==> src/rtl/mem_arbiter_pkg.sv <==
// ---------------------------------------------------------------------------
// mem_arbiter_pkg
// Shared definitions for the memory arbiter slice: memory geometry, the
// memory-map base addresses of the shared byte memory, the arbiter FSM state
// type and the address range check used on every access.
// ---------------------------------------------------------------------------
package mem_arbiter_pkg;

    // Memory geometry: byte-addressed memory, accessed as 16-bit words made of
    // the bytes at {addr, addr+1}.
    localparam int MEM_DEPTH  = 2048;
    localparam int MEM_WIDTH  = 8;
    localparam int WORD_WIDTH = 16;
    localparam int ADDR_WIDTH = 16;

    // Memory-map base addresses of the shared data structures.
    localparam logic [ADDR_WIDTH-1:0] KNOWN_SINK_COUNT_BASE = 16'h0688;
    localparam logic [ADDR_WIDTH-1:0] Q_VALUE_BASE          = 16'h01C8;

    typedef enum logic [1:0] {
        ST_IDLE   = 2'd0,
        ST_ACCESS = 2'd1,
        ST_LOCKED = 2'd2
    } arb_state_t;

    // A word access touches addr and addr+1, so the last legal word address
    // is depth-2.
    function automatic logic addr_in_range(input logic [ADDR_WIDTH-1:0] a,
                                           input int depth);
        return (int'({16'd0, a}) <= (depth - 2));
    endfunction

endpackage

==> src/rtl/mem_arbiter_rr_pick.sv <==
// ---------------------------------------------------------------------------
// rr_pick
// Round-robin winner selection. Candidates are searched starting at
// last_owner+1 (mod N_REQ) and wrapping; the first requester found wins.
// Ports:
//   req        in  N_REQ  requests eligible for this arbitration
//   last_owner in  IDX_W  requester that was served most recently
//   grant      out N_REQ  one-hot winner (all zero when no request)
//   valid      out 1      at least one request present
// ---------------------------------------------------------------------------
module rr_pick #(
    parameter int N_REQ = 3,
    parameter int IDX_W = 2
) (
    input  logic [N_REQ-1:0] req,
    input  logic [IDX_W-1:0] last_owner,
    output logic [N_REQ-1:0] grant,
    output logic             valid
);

    localparam int SW = IDX_W + 1;

    // rot_idx[k] is the requester visited k-th in the search order, so
    // rot_req is the request vector rotated to put last_owner+1 at bit 0.
    logic [IDX_W-1:0] rot_idx [N_REQ];
    logic [N_REQ-1:0] rot_req;

    genvar gi;
    generate
        for (gi = 0; gi < N_REQ; gi++) begin : g_rot
            logic [SW-1:0] sum;
            assign sum          = {1'b0, last_owner} + SW'(gi + 1);
            assign rot_idx[gi]  = (sum >= SW'(N_REQ)) ? IDX_W'(sum - SW'(N_REQ))
                                                      : IDX_W'(sum);
            assign rot_req[gi]  = req[rot_idx[gi]];
        end
    endgenerate

    // Scan from the far end so the lowest search position wins.
    always_comb begin
        grant = '0;
        valid = 1'b0;
        for (int k = N_REQ - 1; k >= 0; k--) begin
            if (rot_req[k]) begin
                grant             = '0;
                grant[rot_idx[k]] = 1'b1;
                valid             = 1'b1;
            end
        end
    end

endmodule

==> src/rtl/mem_arbiter.sv <==
// ---------------------------------------------------------------------------
// mem_arbiter
// Shares one word-wide memory port between N_REQ requesters. Arbitration is
// round-robin; an owner may hold the port with lock for read-modify-write
// sequences, and a lock left idle for LOCK_MAX cycles is force-released.
// Each access takes one ACCESS cycle, during which ack[owner] is strobed and
// the memory is driven from latched command registers.
// Ports:
//   clock, reset         clock and synchronous active-high reset
//   req/lock/wr_en       per-requester request, lock and write select
//   addr/wdata           per-requester byte address and write word (slice i)
//   ack/err/rdata        one-hot completion, out-of-range flag, read word
//   lock_timeout         one-cycle pulse when a lock is force-released
//   mem_address/mem_wr_en/mem_data_in/mem_data_out   memory port
// ---------------------------------------------------------------------------
module mem_arbiter #(
    parameter int N_REQ      = 3,
    parameter int LOCK_MAX   = 15,
    parameter int MEM_DEPTH  = mem_arbiter_pkg::MEM_DEPTH,
    parameter int WORD_WIDTH = mem_arbiter_pkg::WORD_WIDTH
) (
    input  logic                                    clock,
    input  logic                                    reset,
    input  logic [N_REQ-1:0]                        req,
    input  logic [N_REQ-1:0]                        lock,
    input  logic [N_REQ-1:0]                        wr_en,
    input  logic [N_REQ*mem_arbiter_pkg::ADDR_WIDTH-1:0] addr,
    input  logic [N_REQ*WORD_WIDTH-1:0]             wdata,
    output logic [N_REQ-1:0]                        ack,
    output logic                                    err,
    output logic [WORD_WIDTH-1:0]                   rdata,
    output logic                                    lock_timeout,
    output logic [mem_arbiter_pkg::ADDR_WIDTH-1:0]  mem_address,
    output logic                                    mem_wr_en,
    output logic [WORD_WIDTH-1:0]                   mem_data_in,
    input  logic [WORD_WIDTH-1:0]                   mem_data_out
);

    import mem_arbiter_pkg::*;

    localparam int IDX_W  = (N_REQ > 1) ? $clog2(N_REQ) : 1;
    localparam int CNT_W  = $clog2(LOCK_MAX + 1);
    localparam int ADDR_W = ADDR_WIDTH;

    // FSM and command state
    arb_state_t        state_reg;
    logic [IDX_W-1:0]  owner_reg;
    logic [IDX_W-1:0]  last_owner_reg;
    logic [ADDR_W-1:0] cmd_addr_reg;
    logic              cmd_wr_reg;
    logic [WORD_WIDTH-1:0] cmd_wdata_reg;
    logic [CNT_W-1:0]  idle_cnt_reg;
    logic              excl_valid_reg;
    logic [IDX_W-1:0]  excl_idx_reg;
    logic              lock_timeout_reg;

    // Per-requester views of the flattened buses
    logic [ADDR_W-1:0]     addr_arr  [N_REQ];
    logic [WORD_WIDTH-1:0] wdata_arr [N_REQ];
    logic [N_REQ-1:0]      owner_onehot;
    logic [N_REQ-1:0]      excl_mask;

    genvar gi;
    generate
        for (gi = 0; gi < N_REQ; gi++) begin : g_slice
            assign addr_arr[gi]     = addr[gi*ADDR_W +: ADDR_W];
            assign wdata_arr[gi]    = wdata[gi*WORD_WIDTH +: WORD_WIDTH];
            assign owner_onehot[gi] = (owner_reg == IDX_W'(gi));
            assign excl_mask[gi]    = excl_valid_reg && (excl_idx_reg == IDX_W'(gi));
        end
    endgenerate

    // A force-released owner sits out the next arbitration, but only when
    // somebody else is actually asking; otherwise it may win again.
    logic [N_REQ-1:0] others_req;
    logic [N_REQ-1:0] arb_req;
    assign others_req = req & ~excl_mask;
    assign arb_req    = (others_req != '0) ? others_req : req;

    logic [N_REQ-1:0] pick_grant;
    logic             pick_valid;
    logic [IDX_W-1:0] pick_idx;

    rr_pick #(
        .N_REQ (N_REQ),
        .IDX_W (IDX_W)
    ) u_rr_pick (
        .req        (arb_req),
        .last_owner (last_owner_reg),
        .grant      (pick_grant),
        .valid      (pick_valid)
    );

    always_comb begin
        pick_idx = '0;
        for (int i = 0; i < N_REQ; i++) begin
            if (pick_grant[i]) begin
                pick_idx = IDX_W'(i);
            end
        end
    end

    // Command source: the round-robin winner from IDLE, the owner from LOCKED.
    logic [IDX_W-1:0] sel_idx;
    assign sel_idx = (state_reg == ST_LOCKED) ? owner_reg : pick_idx;

    always_ff @(posedge clock) begin
        if (reset) begin
            state_reg        <= ST_IDLE;
            owner_reg        <= '0;
            last_owner_reg   <= IDX_W'(N_REQ - 1);
            cmd_addr_reg     <= '0;
            cmd_wr_reg       <= 1'b0;
            cmd_wdata_reg    <= '0;
            idle_cnt_reg     <= '0;
            excl_valid_reg   <= 1'b0;
            excl_idx_reg     <= '0;
            lock_timeout_reg <= 1'b0;
        end else begin
            lock_timeout_reg <= 1'b0;
            case (state_reg)
                ST_IDLE: begin
                    if (pick_valid) begin
                        owner_reg      <= pick_idx;
                        cmd_addr_reg   <= addr_arr[sel_idx];
                        cmd_wr_reg     <= wr_en[sel_idx];
                        cmd_wdata_reg  <= wdata_arr[sel_idx];
                        excl_valid_reg <= 1'b0;
                        state_reg      <= ST_ACCESS;
                    end
                end
                ST_ACCESS: begin
                    last_owner_reg <= owner_reg;
                    idle_cnt_reg   <= '0;
                    state_reg      <= lock[owner_reg] ? ST_LOCKED : ST_IDLE;
                end
                ST_LOCKED: begin
                    if (req[owner_reg]) begin
                        cmd_addr_reg  <= addr_arr[sel_idx];
                        cmd_wr_reg    <= wr_en[sel_idx];
                        cmd_wdata_reg <= wdata_arr[sel_idx];
                        idle_cnt_reg  <= '0;
                        state_reg     <= ST_ACCESS;
                    end else if (!lock[owner_reg]) begin
                        idle_cnt_reg <= '0;
                        state_reg    <= ST_IDLE;
                    end else if (idle_cnt_reg == CNT_W'(LOCK_MAX - 1)) begin
                        // This idle cycle is the LOCK_MAX-th: release the lock.
                        idle_cnt_reg     <= '0;
                        lock_timeout_reg <= 1'b1;
                        excl_valid_reg   <= 1'b1;
                        excl_idx_reg     <= owner_reg;
                        state_reg        <= ST_IDLE;
                    end else begin
                        idle_cnt_reg <= idle_cnt_reg + 1'b1;
                    end
                end
                default: state_reg <= ST_IDLE;
            endcase
        end
    end

    // Access-cycle outputs are qualified by reset so that a reset arriving in
    // the ACCESS cycle kills both the ack and the write before the edge.
    logic in_access;
    logic cmd_in_range;
    assign in_access    = (state_reg == ST_ACCESS) && !reset;
    assign cmd_in_range = addr_in_range(cmd_addr_reg, MEM_DEPTH);

    assign ack          = in_access ? owner_onehot : '0;
    assign err          = in_access && !cmd_in_range;
    assign mem_wr_en    = in_access && cmd_wr_reg && cmd_in_range;
    assign rdata        = (in_access && cmd_in_range) ? mem_data_out : '0;
    assign lock_timeout = lock_timeout_reg && !reset;

    // Command registers only load on entry to ACCESS, so the memory address
    // and write data naturally hold their last value in the other states.
    assign mem_address  = reset ? '0 : cmd_addr_reg;
    assign mem_data_in  = reset ? '0 : cmd_wdata_reg;

endmodule

==> config.mk <==
export PLATFORM = asap7
export DESIGN_NAME = mem_arbiter
export DESIGN_NICKNAME = d
export VERILOG_FILES = /design/src/rtl/mem_arbiter_pkg.sv /design/src/rtl/mem_arbiter_rr_pick.sv /design/src/rtl/mem_arbiter.sv
export SDC_FILE = /design/constraint.sdc
export NUM_CORES = 1
export LEC_CHECK = 0
export ABC_AREA = 0
export ABC_CLOCK_PERIOD_IN_PS = 501
export BUFFER_PORTS_ARGS = -buffer_cell BUFx2_ASAP7_75t_R
export CAP_MARGIN = 5
export CORE_ASPECT_RATIO = 0.9
export CORE_MARGIN = 1
export CORE_UTILIZATION = 40
export CORNER = TC
export DETAILED_ROUTE_END_ITERATION = 16
export MAX_ROUTING_LAYER = M5
export PLACE_DENSITY = 0.75
export SLEW_MARGIN = 30
export SYNTH_ARGS = -nofsm -noshare
export SYNTH_HDL_FRONTEND = slang
export SYNTH_SLANG_ARGS = --single-unit
==> constraint.sdc <==
# times in ps, capacitances in fF
create_clock -name clock -period 501 [get_ports clock]
set_input_delay 100.2 -clock clock [delete_from_list [all_inputs] [get_ports clock]]
set_output_delay 100.2 -clock clock [all_outputs]
set_load 2 [all_outputs]
==> asap7_excerpts/config.mk <==
# From asap7/config.mk (excerpt)
# The design's config.mk overrides what is set with ?=.
export DONT_USE_CELLS          = *x1p*_ASAP7* *xp*_ASAP7*
export DONT_USE_CELLS          += SDF* ICG*
export PLACE_DENSITY ?= 0.60
export MIN_ROUTING_LAYER       ?= M2
export MIN_CLK_ROUTING_LAYER   ?= M4
export MAX_ROUTING_LAYER       ?= M7
==> asap7_excerpts/tech.lef <==
# From asap7/lef/asap7_tech_1x_201209.lef (excerpt)
LAYER M1
  TYPE ROUTING ;
  DIRECTION VERTICAL ;
  PITCH 0.036 ;
  WIDTH 0.018 ;
END M1
LAYER M2
  TYPE ROUTING ;
  DIRECTION HORIZONTAL ;
  WIDTH 0.018 ;
  PITCH 0.045 0.036 ;
END M2
LAYER M3
  TYPE ROUTING ;
  DIRECTION VERTICAL ;
  PITCH 0.036 ;
  WIDTH 0.018 ;
END M3
LAYER M4
  TYPE ROUTING ;
  DIRECTION HORIZONTAL ;
  PITCH 0.048 ;
  WIDTH 0.024 ;
END M4
LAYER M5
  TYPE ROUTING ;
  DIRECTION VERTICAL ;
  PITCH 0.048 ;
  WIDTH 0.024 ;
END M5
LAYER M6
  TYPE ROUTING ;
  DIRECTION HORIZONTAL ;
  PITCH 0.064 ;
  WIDTH 0.032 ;
END M6
LAYER M7
  TYPE ROUTING ;
  DIRECTION VERTICAL ;
  PITCH 0.064 ;
  WIDTH 0.032 ;
  TYPE ROUTING ;
  DIRECTION VERTICAL ;
END M7
# From asap7/lef/asap7sc7p5t_28_R_1x_220121a.lef (excerpt)
SITE asap7sc7p5t
  CLASS CORE ;
  SIZE 0.054 BY 0.270 ;
END asap7sc7p5t
==> asap7_excerpts/setRC.tcl <==
# From asap7/setRC.tcl (excerpt)
# Resistance in kohm and capacitance in fF, per um of wire. Final timing uses extracted values instead.
set_layer_rc -layer M2 -resistance 4.62311E-02 -capacitance 1.84542E-01
set_layer_rc -layer M3 -resistance 3.63251E-02 -capacitance 1.53955E-01
set_layer_rc -layer M4 -resistance 2.03083E-02 -capacitance 1.89434E-01
set_layer_rc -layer M5 -resistance 1.93005E-02 -capacitance 1.71593E-01
set_layer_rc -layer M6 -resistance 1.18619E-02 -capacitance 1.76146E-01
set_layer_rc -layer M7 -resistance 1.25311E-02 -capacitance 1.47030E-01
set_wire_rc -signal -resistance 3.23151E-02 -capacitance 1.73323E-01
set_wire_rc -clock -resistance 5.13971E-02 -capacitance 1.44549E-01
==> asap7_excerpts/cells.lib <==
/* Parts of the Liberty data used for synthesis and timing (excerpt, values as in the source). It
   holds, for a selection of cell families, the type with the most instances after synthesis of run
   1. Some cells of the worst setup path after synthesis of run 1 are included. Some of that path's
   arcs have their delay table, with only the index points near the path's slews and loads. All
   files have the units and conditions of the first. Other cells, attributes and tables are omitted.
   */
/* asap7/lib/NLDM/asap7sc7p5t_AO_RVT_TT_nldm_211120.lib.gz */
library (asap7sc7p5t_AO_RVT_TT_nldm_211120) {
  delay_model : table_lookup;
  capacitive_load_unit (1,ff);
  leakage_power_unit : "1pW";
  time_unit : "1ps";
  voltage_unit : "1V";
  nom_temperature : 25;
  nom_voltage : 0.7;
  operating_conditions (PVT_0P7V_25C) {
    process : 1;
    temperature : 25;
    voltage : 0.7;
  }
  cell (AO21x1_ASAP7_75t_R) {
    area : 0.08748;
    leakage_power () {
      value : 121.333;
    }
    pin (Y) {
      direction : output;
      function : "(A1 * A2) + (B)";
      max_capacitance : 46.08;
    }
    pin (A1) {
      direction : input;
      capacitance : 0.556025;
      rise_capacitance : 0.556025;
      fall_capacitance : 0.547479;
    }
    pin (A2) {
      direction : input;
      capacitance : 0.57002;
      rise_capacitance : 0.57002;
      fall_capacitance : 0.56961;
    }
    pin (B) {
      direction : input;
      capacitance : 0.570737;
      rise_capacitance : 0.56451;
      fall_capacitance : 0.570737;
    }
  }
}
/* asap7/lib/NLDM/asap7sc7p5t_INVBUF_RVT_TT_nldm_220122.lib.gz */
library (asap7sc7p5t_INVBUF_RVT_TT_nldm_211120) {
  lu_table_template (delay_template_7x7_x1) {
    variable_1 : input_net_transition;
    variable_2 : total_output_net_capacitance;
  }
  cell (BUFx2_ASAP7_75t_R) {
    area : 0.0729;
    pin (Y) {
      direction : output;
      function : "A";
      max_capacitance : 92.16;
      timing () {
        related_pin : "A";
        timing_sense : positive_unate;
        timing_type : combinational;
        cell_rise (delay_template_7x7_x1) {
          index_1 ("40, 80, 160");
          index_2 ("2.88, 5.76, 11.52");
          values ( \
            "31.04, 37.1229, 48.6769", \
            "38.488, 44.615, 56.2311", \
            "48.4698, 54.6971, 66.3408" \
          );
        }
      }
    }
    pin (A) {
      direction : input;
      capacitance : 0.534279;
      rise_capacitance : 0.534279;
      fall_capacitance : 0.53423;
    }
  }
  cell (BUFx4f_ASAP7_75t_R) {
    area : 0.11664;
    pin (Y) {
      direction : output;
      function : "A";
      max_capacitance : 184.32;
      timing () {
        related_pin : "A";
        timing_sense : positive_unate;
        timing_type : combinational;
        cell_fall (delay_template_7x7_x1) {
          index_1 ("5, 10, 20");
          index_2 ("5.76, 11.52");
          values ( \
            "20.5875, 25.786", \
            "22.2991, 27.5197", \
            "25.9408, 31.1485" \
          );
        }
      }
    }
    pin (A) {
      direction : input;
      capacitance : 1.00419;
      rise_capacitance : 1.00419;
      fall_capacitance : 1.00375;
    }
  }
  cell (INVx1_ASAP7_75t_R) {
    area : 0.04374;
    pin (Y) {
      direction : output;
      function : "!A";
      max_capacitance : 46.08;
      timing () {
        related_pin : "A";
        timing_sense : negative_unate;
        timing_type : combinational;
        cell_rise (delay_template_7x7_x1) {
          index_1 ("20, 40");
          index_2 ("1.44, 2.88, 5.76");
          values ( \
            "15.2686, 21.1646, 32.4575", \
            "20.6986, 28.2361, 39.9619" \
          );
        }
      }
    }
    pin (A) {
      direction : input;
      capacitance : 0.619928;
      rise_capacitance : 0.619928;
      fall_capacitance : 0.619647;
    }
  }
}
/* asap7/lib/NLDM/asap7sc7p5t_SEQ_RVT_TT_nldm_220123.lib */
library (asap7sc7p5t_SEQ_RVT_TT_nldm_220123) {
  cell (DFFHQNx1_ASAP7_75t_R) {
    area : 0.2916;
    leakage_power () {
      value : 229.737;
    }
    pin (QN) {
      direction : output;
      function : "IQN";
      max_capacitance : 46.08;
    }
    pin (CLK) {
      direction : input;
      capacitance : 0.474736;
      rise_capacitance : 0.474467;
      fall_capacitance : 0.474736;
    }
    pin (D) {
      direction : input;
      capacitance : 0.558822;
      rise_capacitance : 0.558822;
      fall_capacitance : 0.555706;
    }
    ff (IQN,IQNN) {
      clocked_on : "CLK";
      next_state : "!D";
    }
  }
}
/* asap7/lib/NLDM/asap7sc7p5t_SIMPLE_RVT_TT_nldm_211120.lib.gz */
library (asap7sc7p5t_SIMPLE_RVT_TT_nldm_211120) {
  lu_table_template (delay_template_7x7_x1) {
    variable_1 : input_net_transition;
    variable_2 : total_output_net_capacitance;
  }
  cell (AND2x2_ASAP7_75t_R) {
    area : 0.08748;
    pin (Y) {
      direction : output;
      function : "(A * B)";
      max_capacitance : 92.16;
      timing () {
        related_pin : "B";
        timing_sense : positive_unate;
        timing_type : combinational;
        cell_rise (delay_template_7x7_x1) {
          index_1 ("20, 40");
          index_2 ("1.44, 2.88");
          values ( \
            "24.0901, 27.6689", \
            "29.1856, 32.8519" \
          );
        }
      }
    }
    pin (A) {
      direction : input;
      capacitance : 0.483326;
      rise_capacitance : 0.483326;
      fall_capacitance : 0.470103;
    }
    pin (B) {
      direction : input;
      capacitance : 0.526322;
      rise_capacitance : 0.526025;
      fall_capacitance : 0.526322;
    }
  }
  cell (AND3x1_ASAP7_75t_R) {
    area : 0.08748;
    pin (Y) {
      direction : output;
      function : "(A * B * C)";
      max_capacitance : 46.08;
      timing () {
        related_pin : "C";
        timing_sense : positive_unate;
        timing_type : combinational;
        cell_rise (delay_template_7x7_x1) {
          index_1 ("10, 20, 40, 80");
          index_2 ("1.44, 2.88, 5.76, 11.52");
          values ( \
            "28.0267, 34.4878, 46.3021, 69.1707", \
            "29.7683, 36.2138, 48.0218, 70.8849", \
            "32.7618, 39.3041, 51.1692, 74.0579", \
            "37.2865, 43.9505, 56.0574, 79.0223" \
          );
        }
      }
    }
    pin (A) {
      direction : input;
      capacitance : 0.589755;
      rise_capacitance : 0.589102;
      fall_capacitance : 0.589755;
    }
    pin (B) {
      direction : input;
      capacitance : 0.553015;
      rise_capacitance : 0.553015;
      fall_capacitance : 0.541101;
    }
    pin (C) {
      direction : input;
      capacitance : 0.55229;
      rise_capacitance : 0.55229;
      fall_capacitance : 0.539277;
    }
  }
  cell (NOR2x1_ASAP7_75t_R) {
    area : 0.08748;
    leakage_power () {
      value : 82.0628;
    }
    pin (Y) {
      direction : output;
      function : "(!A * !B)";
      max_capacitance : 46.08;
    }
    pin (A) {
      direction : input;
      capacitance : 1.00136;
      rise_capacitance : 0.963743;
      fall_capacitance : 1.00136;
    }
    pin (B) {
      direction : input;
      capacitance : 1.01718;
      rise_capacitance : 1.01718;
      fall_capacitance : 1.01471;
    }
  }
}
Word-level counts from Yosys, hierarchy flattened. Index checks and enable logic that the tools add are counted.

Add/subtract/negate cells: 7. Reduce and logical (&&, ||, !) cells: 26. Mux-type cells: 66. Equal/unequal tests: 13. Bitwise logic cells: 6. Order comparisons: 13.

Operators with widths (count): 16-bit 2-to-1 mux (11); 16-bit binary-select mux with 2-bit select (2); 16-bit case mux with 2 select lines (2); 1-bit 2-to-1 mux (20); 2-bit 2-to-1 mux (10); 16-bit by 11-bit <= comparator with 1-bit output, second input constant (1); 2-bit by 3-bit less-than comparator with 1-bit output, second input constant (5); 3-bit 2-to-1 mux (5); 1-bit binary-select mux with 2-bit select (6); 1-bit logical AND (12); 4-bit 2-to-1 mux (3); 3-bit by 2-bit >= comparator with 1-bit output, second input constant (3); 4-bit case mux with 2 select lines (1); 2-bit by 2-bit adder with 3-bit output, second input constant (2); 1-bit demux with 2-bit select (3); 2-bit by 1-bit == test with 1-bit output, second input constant (3); 2-bit == test, second input constant (3); 2-bit by 1-bit >= comparator with 1-bit output, second input constant (3); 2-bit logical NOT (3); 2-bit by 1-bit inequality test with 1-bit output, second input constant (3); 2-bit case mux with 3 select lines (1); 2-bit subtractor, second input constant (3); 5-bit AND reduction (1); 4-bit by 1-bit adder with 4-bit output, second input constant (1); other kinds (17) (24).

Output and inout port bits: 54. Flip-flop bits (word level): 47. Input port bits: 123.

Logic depth before layout (Yosys ltp). Gate-level depths: netlist of run 1.

Word-level depth: 20. Mapped depth: 9. Gate-level depth less buffers: 6.

Cells and area by module. A second synthesis of run 1 with hierarchy kept.

Cells, all modules: 402. Area, all modules: 54.792 µm².

Modules (own cells, without submodules): mem_arbiter (instances 1, area each 53.582 µm², seq. area each 13.705 µm², cells an instance 389); rr_pick (instances 1, area each 1.210 µm², seq. area each 0.000 µm², cells an instance 13).

Worst setup path before layout of run 1. No wires, ideal clock.

Path type: input port to output port. Start: in reset. End: out rdata[10]. Buffers on the path: 2. Data required time: 400.8 ps. Stages: 6. Path slack: 119.8 ps. Data arrival time: 281.0 ps. Path through: BUFx4f -> INVx1 -> AND3x1 -> AND3x1 -> BUFx2 -> AND2x2.

Cells in the longest elaborated chain, start to end: 4.

Ends and longest elaborated chain: from (decl) (RTL line mem_arbiter.sv:23) `input logic reset,`; 1-bit logical NOT (RTL line mem_arbiter.sv:167) `assign in_access = (state_reg == ST_ACCESS) && !reset;`; 1-bit logical AND (RTL line mem_arbiter.sv:167); 1-bit logical AND (RTL line mem_arbiter.sv:173) `assign rdata = (in_access && cmd_in_range) ? mem_data_out : '0;`; 16-bit 2-to-1 mux (RTL line mem_arbiter.sv:173); to (decl) (RTL line mem_arbiter.sv:31) `output logic [WORD_WIDTH-1:0] rdata,`.

No other way between the ends.

Final worst setup path of run 1.
Start: reg state_reg[0]. End: out rdata[9].

Cells in the longest elaborated chain, start to end: 4.

Ends and longest elaborated chain: from (decl) (RTL line mem_arbiter.sv:46) `arb_state_t state_reg;`; from (signal assigned) (RTL line mem_arbiter.sv:135) `state_reg <= lock[owner_reg] ? ST_LOCKED : ST_IDLE;`; 2-bit by 1-bit == test with 1-bit output (RTL line mem_arbiter.sv:167); 1-bit logical AND (RTL line mem_arbiter.sv:167); 1-bit logical AND (RTL line mem_arbiter.sv:173); 16-bit 2-to-1 mux (RTL line mem_arbiter.sv:173).

No other way between the ends.

Cells and area after synthesis of run 1, for the excerpt's cell types.
Instances and area: DFFHQNx1 (count 47, area 13.705 µm²); AO21x1 (count 39, area 3.412 µm²); NOR2x1 (count 36, area 3.149 µm²); AND2x2 (count 28, area 2.449 µm²); AND3x1 (count 17, area 1.487 µm²); INVx1 (count 13, area 0.569 µm²); BUFx2 (count 10, area 0.729 µm²); BUFx4f (count 8, area 0.933 µm²); other types (34) (count 173, area 24.567 µm²); total (count 371, area 51.001 µm²).

Slew, load and delay along the worst setup path after synthesis of run 1. No wires, ideal clock.

Path type: input port to output port. Arrival at the input port: 100.2 ps.

Arcs: BUFx4f (pins A -> Y, edges fall -> fall, slew at the input 0.0 ps, fanout 10, load 9.72 fF, cell delay 22.4 ps, output arrival 122.6 ps); INVx1 (pins A -> Y, edges fall -> rise, slew at the input 20.8 ps, fanout 3, load 2.11 fF, cell delay 18.3 ps, output arrival 140.9 ps); AND3x1 (pins C -> Y, edges rise -> rise, slew at the input 23.2 ps, fanout 4, load 2.21 fF, cell delay 33.7 ps, output arrival 174.6 ps); AND3x1 (pins C -> Y, edges rise -> rise, slew at the input 25.8 ps, fanout 8, load 4.22 fF, cell delay 42.6 ps, output arrival 217.2 ps); BUFx2 (pins A -> Y, edges rise -> rise, slew at the input 42.2 ps, fanout 10, load 5.26 fF, cell delay 36.5 ps, output arrival 253.7 ps); AND2x2 (pins B -> Y, edges rise -> rise, slew at the input 27.4 ps, fanout 1, load 2.00 fF, cell delay 27.4 ps, output arrival 281.0 ps).

Data arrival time: 281.0 ps. Data required time: 400.8 ps. Path slack: 119.8 ps.

==> summary.md, run 1 <==
| Metric | Value |
|---|---|
| Status | `completed` |
| Sum of net half-perimeters after detailed placement | `1055 um` |
| Total core area | `124.5 sq um` |
| Antenna diodes | `0` |
| Via count | `4364` |
| Fmax achieved | `2297 MHz` |
| Setup Crit Path Kind | `flip-flop to primary output` |
| Cell Area, Synth | `51.00 sq um` |
| Setup clock skew after layout | `4.396 ps` |
| Final Hold Fails | `0` |
| Total CTS buffers | `5` |
| Post-synth top area cell | `DFFHQNx1_ASAP7_75t_R` |
| M3 Wirelength | `589 um` |
| Portion of the clock cycle consumed by the worst path in the final layout | `86.90%` |
| Setup repair bufs after CTS | `0` |
| Max Root-Sink Buffers | `2` |
| Startpoint kind of the worst setup timing path | `flip-flop` |
| Least-Margin Pin Slew | `179.1 ps` |
| Cell with the most instances after synthesis | `DFFHQNx1_ASAP7_75t_R` |
| Total setup violations reported at the end of the flow | `0` |
| Top-level port count | `177` |
| Reg area | `13.71 sq um` |
| Worst rel slew slack | `44.04%` |
| Endpoint class of the critical path | `primary output` |
| Layout overhead on the synthesized area | `25.76%` |
| Number of buffers inserted for hold repair after clock tree synthesis | `0` |
| Final critical delay including setup and external delays | `435.4 ps` |
| Routed WL | `1354 um` |
| Path type of the worst min-delay path | `flip-flop to flip-flop` |
| Sinks on Clock Net | `47` |
| Number of cells in the design after placement | `600` |
| Floorplan row count | `39` |
| Endpoint of the worst hold-timing path | `idle_cnt_reg[3]` |
| Max-slew violation count | `0` |
| Required time of the critical path | `401 ps` |
| 1st-iter DRT viols | `102` |
| Number of nets with antenna violations after routing | `0` |
| Cell types occupying the most area after synthesis | `DFFHQNx1_ASAP7_75t_R 27%, OA221x2_ASAP7_75t_R 15%, OA22x2_ASAP7_75t_R 8.9%, AO21x1_ASAP7_75t_R 6.7%, NOR2x1_ASAP7_75t_R 6.2%` |
| Ratio of routed vias to standard cells | `7.178` |
| Sequential fraction of the synthesis area | `26.87%` |
| CTS tree | `done` |
| Number of cells traversed by the worst register-to-register path | `7` |
| M4 wirelength from detailed routing | `131 um` |
| Flop and latch count out of synthesis | `47` |
| Number of stages on the worst hold path | `2` |
| Launch point of the critical path | `state_reg[0]` |
| M3 track utilization from global routing | `17.27%` |
| Count of different cell masters after synthesis | `42` |
| DRT M2 WL | `536 um` |
| Die Footprint | `176.7 sq um` |
| Setup TNS | `0 ps` |
| Power Dens Cells | `6006 nW/um^2` |
| Share of cells above drive strength 1 | `64.15%` |
| Post-Synthesis Mean Instance Area | `0.1375 sq um` |
| Count of unresolved DRC violations after routing | `0` |
| Area taken by multi-input logic gates | `32.83 sq um` |
| Clock transition at the registers of the reported paths | `29 ps` |
| Net count of the mapped netlist | `494` |
| Peak ir drop on the vdd network | `1.771 mV` |
| Die extent in y | `12.71 um` |
| Start point of the worst hold path | `idle_cnt_reg[3]` |
| First-pass GRT wire length | `2089 um` |
| Largest driver fanout on the critical path | `17` |
| Reg2reg end | `cmd_addr_reg[15]` |
| Reg-to-reg startpoint | `state_reg[1]` |
| Effective utilization at floorplan | `40.96%` |
| Clock tree root driver cell | `BUFx4_ASAP7_75t_R` |
| CTS resizes | `0` |
| Worst EP arrival | `335 ps` |
| Crit path setup slack, layout | `65.65 ps` |
| Clock network latency to the later pin of the worst-skew pair | `59 ps` |
| GR Overflow Total | `0` |
| Share of the synthesized area in the top cell type | `26.87%` |
| Count of non-filler cells in the finished layout | `608` |
| # port buffers | `176` |
| Most common flop cell mapped by yosys | `DFFHQNx1_ASAP7_75t_R` |
| Post-Synthesis Cells | `371` |
| Internal reg-to-reg setup slack | `115 ps` |
| Worst slack at placement | `73.49 ps` |
| Commonest cells in the netlist | `47 x DFFHQNx1_ASAP7_75t_R, 39 x AO21x1_ASAP7_75t_R, 36 x NOR2x1_ASAP7_75t_R` |
| Vias in the first global route | `4318` |
| Post-layout net count | `652` |
| CTS HTree Levels | `2` |
| Average routed wire per standard cell | `2.227 um` |
| Maximum number of pins on one net before global-route repair | `37` |
| Async set or reset register ratio after synthesis | `0%` |
| Max-cap viol count | `0` |
| Filler instances | `639` |
| Count of synthesis-stage warnings from yosys | `1` |
| Highest-utilization routing layer at the global route stage | `M2` |
| Drt pass-1 iters | `3` |
| Horizontal die dimension | `13.90 um` |
| Total routing resource utilization after global routing | `11.82%` |
| Unrepaired setup endpoints after global routing | `false` |
| Gpl congestion | `0.6228` |
| Leakage | `53.99 nW` |
| M2 Use GR | `20.55%` |
| Global routing M4 resource utilization | `2.753%` |
worst max-delay path by stage:
stage / cells past startpoint / slack (ps) / to
final: 5 / 66 / rdata[9]
after global routing: 5 / 52 / rdata[9]
after CTS: 5 / 63 / rdata[9]
after global placement: 8 / 77 / cmd_wdata_reg[15]
after detailed placement: 8 / 73 / cmd_addr_reg[15]
after floorplan: 6 / 120 / rdata[10]
critical path, cell delays in order (launching register included):
cell and delay (ps):
DFFHQNx1_ASAP7_75t_R 75, INVx2_ASAP7_75t_R 33, AND3x1_ASAP7_75t_R 41, AND3x1_ASAP7_75t_R 67, AND2x2_ASAP7_75t_R 36, BUFx2_ASAP7_75t_R 21
cells in the final DEF (no fill, tap or decap), drive strengths merged, types with 3 or more instances in the layout:
cell type / count
OA221: 32
NOR2: 37
NAND2: 7
INV: 15
OA211: 8
OR3: 8
AOI211: 3
AO21: 39
DFFHQN: 47
BUF: 191
AND2: 29
OA21: 4
AND3: 17
OA22: 31
OR2: 34
OR4: 5
cell type report:
class                      count  area share [%]
multi-input combinational    277           51.19
sequential                    47           21.37
timing repair buffer         184           21.10
tap                           78           3.546
clock buffer                   7           1.659
inverter                      14          0.9775
clock inverter                 1          0.1591
report_power, final:
group          switching [W]  total [W]  internal [W]  leakage, nW
clock network      0.0000398  0.0000827     0.0000429         1.58
logic              0.0000687   0.000151     0.0000819         41.8
registers          0.0000129   0.000152      0.000139         10.6
total               0.000121   0.000385      0.000264         54.0
per-stage QoR:
step / hold slack (ps) / instance area (sq um) / total power, W / util (%)
floorplan: 66.93 / 51.00 / 0.0002785 / -
global placement: 68.56 / 62.97 / 0.0003066 / 50.57
detailed placement: 70.71 / 62.97 / 0.0003079 / 50.57
CTS: 70.76 / 64.14 / 0.0003870 / 51.50
global route: 72.09 / 64.14 / 0.0003982 / 51.50
finish: 70.72 / 64.14 / 0.0003852 / 51.50
cell families (layout without fill, tap and decap cells):
logic type      Yosys count  count (layout)  synth area share (%)
simple gates            142             142                 25.07
compound gates          133             133                 38.68
flops                    47              47                 26.87
buf+inv                  47             206                 8.748
xor+xnor                  2               2                0.6289
layer usage:
layer  share of wire [%]  vias up
M2                    40     2210
M6                     0        0
M7                     0        -
M4                   9.7      126
M5                   7.2        0
M3                    44      343
M1                     -     1685
Power figures use the tool's default switching activity.
==> run 2: changes to the inputs <==
ABC_CLOCK_PERIOD_IN_PS = 350   (was 501)
PLACE_DENSITY = 0.78   (was 0.75)
clock period = 350 ps   (was 501 ps; I/O delays follow)
==> summary.md, run 2 (synthesis results as in run 1) <==
| Metric | Value |
|---|---|
| Status | `finished, violations left` |
| Violated checks | `negative setup slack` |
| Total routing resource utilization after global routing | `12.44%` |
| Count of non-filler cells in the finished layout | `627` |
| Average routed wire per standard cell | `2.268 um` |
| Via count | `4510` |
| Peak ir drop on the vdd network | `2.660 mV` |
| DRT M2 WL | `513 um` |
| Least-Margin Pin Slew | `140.5 ps` |
| Gpl congestion | `0.6336` |
| Max-cap viol count | `0` |
| Maximum number of pins on one net before global-route repair | `37` |
| Die Footprint | `176.7 sq um` |
| M4 wirelength from detailed routing | `154 um` |
| Crit path setup slack, layout | `-23.27 ps` |
| Setup Crit Path Kind | `flip-flop to primary output` |
| CTS tree | `done` |
| Clock tree root driver cell | `BUFx4_ASAP7_75t_R` |
| Number of cells in the design after placement | `615` |
| Max Root-Sink Buffers | `2` |
| Required time of the critical path | `280 ps` |
| 1st-iter DRT viols | `153` |
| Total core area | `124.5 sq um` |
| Number of stages on the worst hold path | `3` |
| Number of buffers inserted for hold repair after clock tree synthesis | `0` |
| Total CTS buffers | `5` |
| Power Dens Cells | `8176 nW/um^2` |
| Largest driver fanout on the critical path | `5` |
| Layout overhead on the synthesized area | `30.67%` |
| Vias in the first global route | `4496` |
| Highest-count cells in the layout ignoring fill and taps | `170 x BUFx2_ASAP7_75t_R, 47 x DFFHQNx1_ASAP7_75t_R, 39 x AO21x1_ASAP7_75t_R` |
| Worst EP arrival | `303 ps` |
| Startpoint kind of the worst setup timing path | `flip-flop` |
| Share of cells above drive strength 1 | `65.57%` |
| CTS HTree Levels | `2` |
| Count of unresolved DRC violations after routing | `0` |
| Fmax achieved | `2679 MHz` |
| Unrepaired setup endpoints after global routing | `true` |
| Clock transition at the registers of the reported paths | `26 ps` |
| Worst rel slew slack | `56.08%` |
| Die extent in y | `12.71 um` |
| First-pass GRT wire length | `2179 um` |
| M3 Wirelength | `642 um` |
| Number of cells traversed by the worst register-to-register path | `7` |
| Drt pass-1 iters | `5` |
| Routed WL | `1422 um` |
| Max-slew violation count | `0` |
| Ratio of routed vias to standard cells | `7.193` |
| Filler instances | `673` |
| Worst slack on hold paths | `46.44 ps` |
| Setup clock skew after layout | `3.456 ps` |
| Number of nets with antenna violations after routing | `0` |
| Sinks on Clock Net | `47` |
| Post-layout net count | `671` |
| Endpoint class of the critical path | `primary output` |
| # port buffers | `176` |
| Clock network latency to the later pin of the worst-skew pair | `58 ps` |
| Horizontal die dimension | `13.90 um` |
| Final critical delay including setup and external delays | `373.3 ps` |
| Floorplan row count | `39` |
| Effective utilization at floorplan | `40.96%` |
| Top-level port count | `177` |
| Path type of the worst min-delay path | `input pin to flip-flop` |
| Sum of net half-perimeters after detailed placement | `1102 um` |
| Final cell utilization of the core | `53.52%` |
| Total setup violations reported at the end of the flow | `18` |
| Portion of the clock cycle consumed by the worst path in the final layout | `106.6%` |
| Final Hold Fails | `0` |
| Leakage | `58.94 nW` |
| Commonest non-fill, non-tap cell in the layout | `BUFx2_ASAP7_75t_R` |
| Antenna diodes | `0` |
| GR Overflow Total | `0` |
[run 2: power breakdown]
group	leakage, nW	internal (W)	total (W)	switching (W)
logic	47.2	0.000127	0.000232	0.000105
clock network	1.12	0.0000443	0.0000967	0.0000524
registers	10.6	0.000199	0.000216	0.0000169
total	58.9	0.000371	0.000545	0.000174
[run 2: critical path, stage by stage, from the launching register on]
cell and delay, ps:
DFFHQNx1_ASAP7_75t_R 62, OR4x1_ASAP7_75t_R 39, OR5x1_ASAP7_75t_R 63, AND3x4_ASAP7_75t_R 39, AND2x2_ASAP7_75t_R 22, BUFx3_ASAP7_75t_R 19
[run 2: layout make-up]
class	count	area (sq um)	area share, %
multi-input combinational	279	33.39	50.10
timing repair buffer	201	15.75	23.63
sequential	47	13.71	20.56
tap	78	2.274	3.413
clock buffer	7	0.8311	1.247
inverter	14	0.6269	0.9407
clock inverter	1	0.07290	0.1094
[run 2: timing repair]
action | CTS | global route
setup buffers | 2 | 0
cloned | 2 | 0
gates resized for setup | 8 | 10
pin swaps | 3 | 5
endpoints found under the setup margin | 17 | 18
[run 2: final timing paths]
check / from / to / slack [ps]
worst min register to register: idle_cnt_reg[0] / idle_cnt_reg[1] / 72
worst max register to register: excl_idx_reg[0] / cmd_wdata_reg[9] / 17
worst min-delay path: wr_en[2] / cmd_wr_reg / 46
worst max-delay path: cmd_addr_reg[6] / rdata[14] / -23
[run 2: per-layer routing]
layer  track usage (%)  vias to the layer above  share of wire, %
M7                   -                        -                 0
M6                   -                        0                 0
M5               4.475                        0               7.8
M4               3.782                      137                11
M3               18.14                      335                45
M2               20.54                     2311                36
M1                   -                     1727                 -
[run 2: per-stage QoR]
stage	power [W]	instance area, sq um	TNS (ps)	setup WS, ps
finish	0.0005449	66.65	-361.4	-23.27
global route	0.0005634	66.65	-545.1	-33.75
CTS	0.0005462	66.24	-344.1	-22.06
detailed placement	0.0004511	64.75	-0.6749	-0.4166
global placement	0.0004483	64.75	0	3.825
floorplan	0.0003986	51.00	0	16.42
==> run 3: changes to the inputs <==
MAX_ROUTING_LAYER = unset   (was M5)
==> summary.md, run 3 (synthesis results as in run 1) <==
| Metric | Value |
|---|---|
| Status | `finished, violations left` |
| Ratio of routed vias to standard cells | `7.219` |
| Setup TNS | `-394.1 ps` |
| Die Footprint | `176.7 sq um` |
| Highest-count cells in the layout ignoring fill and taps | `175 x BUFx2_ASAP7_75t_R, 47 x DFFHQNx1_ASAP7_75t_R, 39 x AO21x1_ASAP7_75t_R` |
| Endpoint class of the critical path | `primary output` |
| Routed WL | `1415 um` |
| Max-cap viol count | `0` |
| Antenna diodes | `0` |
| Clock network latency to the later pin of the worst-skew pair | `59 ps` |
| Gpl congestion | `0.5739` |
| Count of unresolved DRC violations after routing | `0` |
| Required time of the critical path | `280 ps` |
| Clock transition at the registers of the reported paths | `30 ps` |
| Total CTS buffers | `5` |
| First-pass GRT wire length | `2172 um` |
| Sum of net half-perimeters after detailed placement | `1097 um` |
| Violated checks | `negative setup slack` |
| Final cell utilization of the core | `53.05%` |
| Top-level port count | `177` |
| Max-slew violation count | `0` |
| 1st-iter DRT viols | `76` |
| Leakage | `57.38 nW` |
| Horizontal die dimension | `13.90 um` |
| Post-layout net count | `670` |
| Floorplan row count | `39` |
| Reg-to-reg startpoint | `excl_idx_reg[0]` |
| Crit path setup slack, layout | `-23.86 ps` |
| Portion of the clock cycle consumed by the worst path in the final layout | `106.8%` |
| Drt pass-1 iters | `4` |
| Share of cells above drive strength 1 | `65.51%` |
| Path type of the worst min-delay path | `input pin to flip-flop` |
| Vias in the first global route | `4493` |
| Setup Crit Path Kind | `flip-flop to primary output` |
| Startpoint kind of the worst setup timing path | `flip-flop` |
| Max Root-Sink Buffers | `2` |
| Maximum number of pins on one net before global-route repair | `37` |
| Total setup violations reported at the end of the flow | `18` |
| Total routing resource utilization after global routing | `9.552%` |
| Launch point of the critical path | `cmd_addr_reg[4]` |
| Largest driver fanout on the critical path | `9` |
| Die extent in y | `12.71 um` |
| Average routed wire per standard cell | `2.260 um` |
| Reg2reg end | `cmd_wdata_reg[9]` |
| Number of buffers inserted for hold repair after clock tree synthesis | `0` |
| Sinks on Clock Net | `47` |
| Least-Margin Pin Slew | `149.5 ps` |
| Commonest non-fill, non-tap cell in the layout | `BUFx2_ASAP7_75t_R` |
| Peak ir drop on the vdd network | `2.157 mV` |
| Unrepaired setup endpoints after global routing | `true` |
| Via count | `4519` |
| Clock tree root driver cell | `BUFx4_ASAP7_75t_R` |
| Worst rel slew slack | `53.28%` |
| CTS HTree Levels | `2` |
| Total core area | `124.5 sq um` |
| Internal reg-to-reg setup slack | `17 ps` |
| Final critical delay including setup and external delays | `373.9 ps` |
| Number of cells traversed by the worst register-to-register path | `7` |
| Layout overhead on the synthesized area | `29.53%` |
| Worst EP arrival | `304 ps` |
| Timing endpoint of the critical path | `rdata[8]` |
| GR Overflow Total | `0` |
| Fmax achieved | `2675 MHz` |
| Area after detailed placement | `64.75 sq um` |
| Power Dens Cells | `8240 nW/um^2` |
| Final std cell area, no fill | `66.06 sq um` |
| Setup clock skew after layout | `3.984 ps` |
| Final Hold Fails | `0` |
| Number of nets with antenna violations after routing | `0` |
| Effective utilization at floorplan | `40.96%` |
| Sum of internal, switching and leakage power | `0.0005444 W` |
| # port buffers | `176` |
| CTS tree | `done` |
## run 3: worst min-delay path by stage
stage	startpoint	end	slack, ps	cells past startpoint
2_1_floorplan	idle_cnt_reg[1]	idle_cnt_reg[1]	67	2
3_3_place_gp	idle_cnt_reg[1]	idle_cnt_reg[1]	68	2
3_5_place_dp	idle_cnt_reg[3]	idle_cnt_reg[3]	71	2
4_1_cts	wr_en[2]	cmd_wr_reg	46	3
5_1_grt	wr_en[2]	cmd_wr_reg	44	3
6_report	wr_en[2]	cmd_wr_reg	45	3
## run 3: per-layer routing
| metal | track usage [%] | up-vias | routed length, um |
|---|---|---|---|
| M2 | 20.81 | 2326 | 515 |
| M6 | 0 | 0 | 0 |
| M4 | 3.671 | 124 | 162 |
| M5 | 4.007 | 0 | 104 |
| M1 | - | 1723 | - |
| M7 | 0 | - | 0 |
| M3 | 18.47 | 346 | 632 |
## run 3: layout make-up
class                           instances  area [sq um]
Fill cell                             650         58.47
Multi-Input combinational cell        278         33.05
Timing Repair Buffer                  201         15.50
Sequential cell                        47         13.71
Tap cell                               78         2.274
Clock buffer                            7        0.8311
Inverter                               14        0.6269
Clock inverter                          1       0.07290
## run 3: timing repair
item                                    in CTS  in global routing
resized for setup                            3                  0
setup buffers                                2                  0
pin swaps                                    2                  0
cloned                                       1                  0
endpoints found under the setup margin      17                 18
## run 3: per-stage QoR
stage | worst slack (ps) | hold WS (ps) | std cells
3_3_place_gp | 3.886 | 68.29 | 615
4_1_cts | -22.69 | 45.54 | 626
6_report | -23.86 | 44.92 | 626
3_5_place_dp | -0.5581 | 70.63 | 615
5_1_grt | -32.63 | 44.13 | 626
2_1_floorplan | 16.42 | 66.93 | 371
## run 3: worst max-delay path: stages (launching register included)
cell,delay [ps]
DFFHQNx1_ASAP7_75t_R,61
OR4x1_ASAP7_75t_R,41
OR5x1_ASAP7_75t_R,60
AND3x4_ASAP7_75t_R,37
AND2x2_ASAP7_75t_R,22
BUFx2_ASAP7_75t_R,21
## run 3: power breakdown
group,switching (W),total (W),leakage [nW],internal (W)
sequential,0.0000169,0.000216,10.6,0.000199
clock,0.0000537,0.0000980,1.12,0.0000443
combinational,0.000104,0.000231,45.6,0.000126
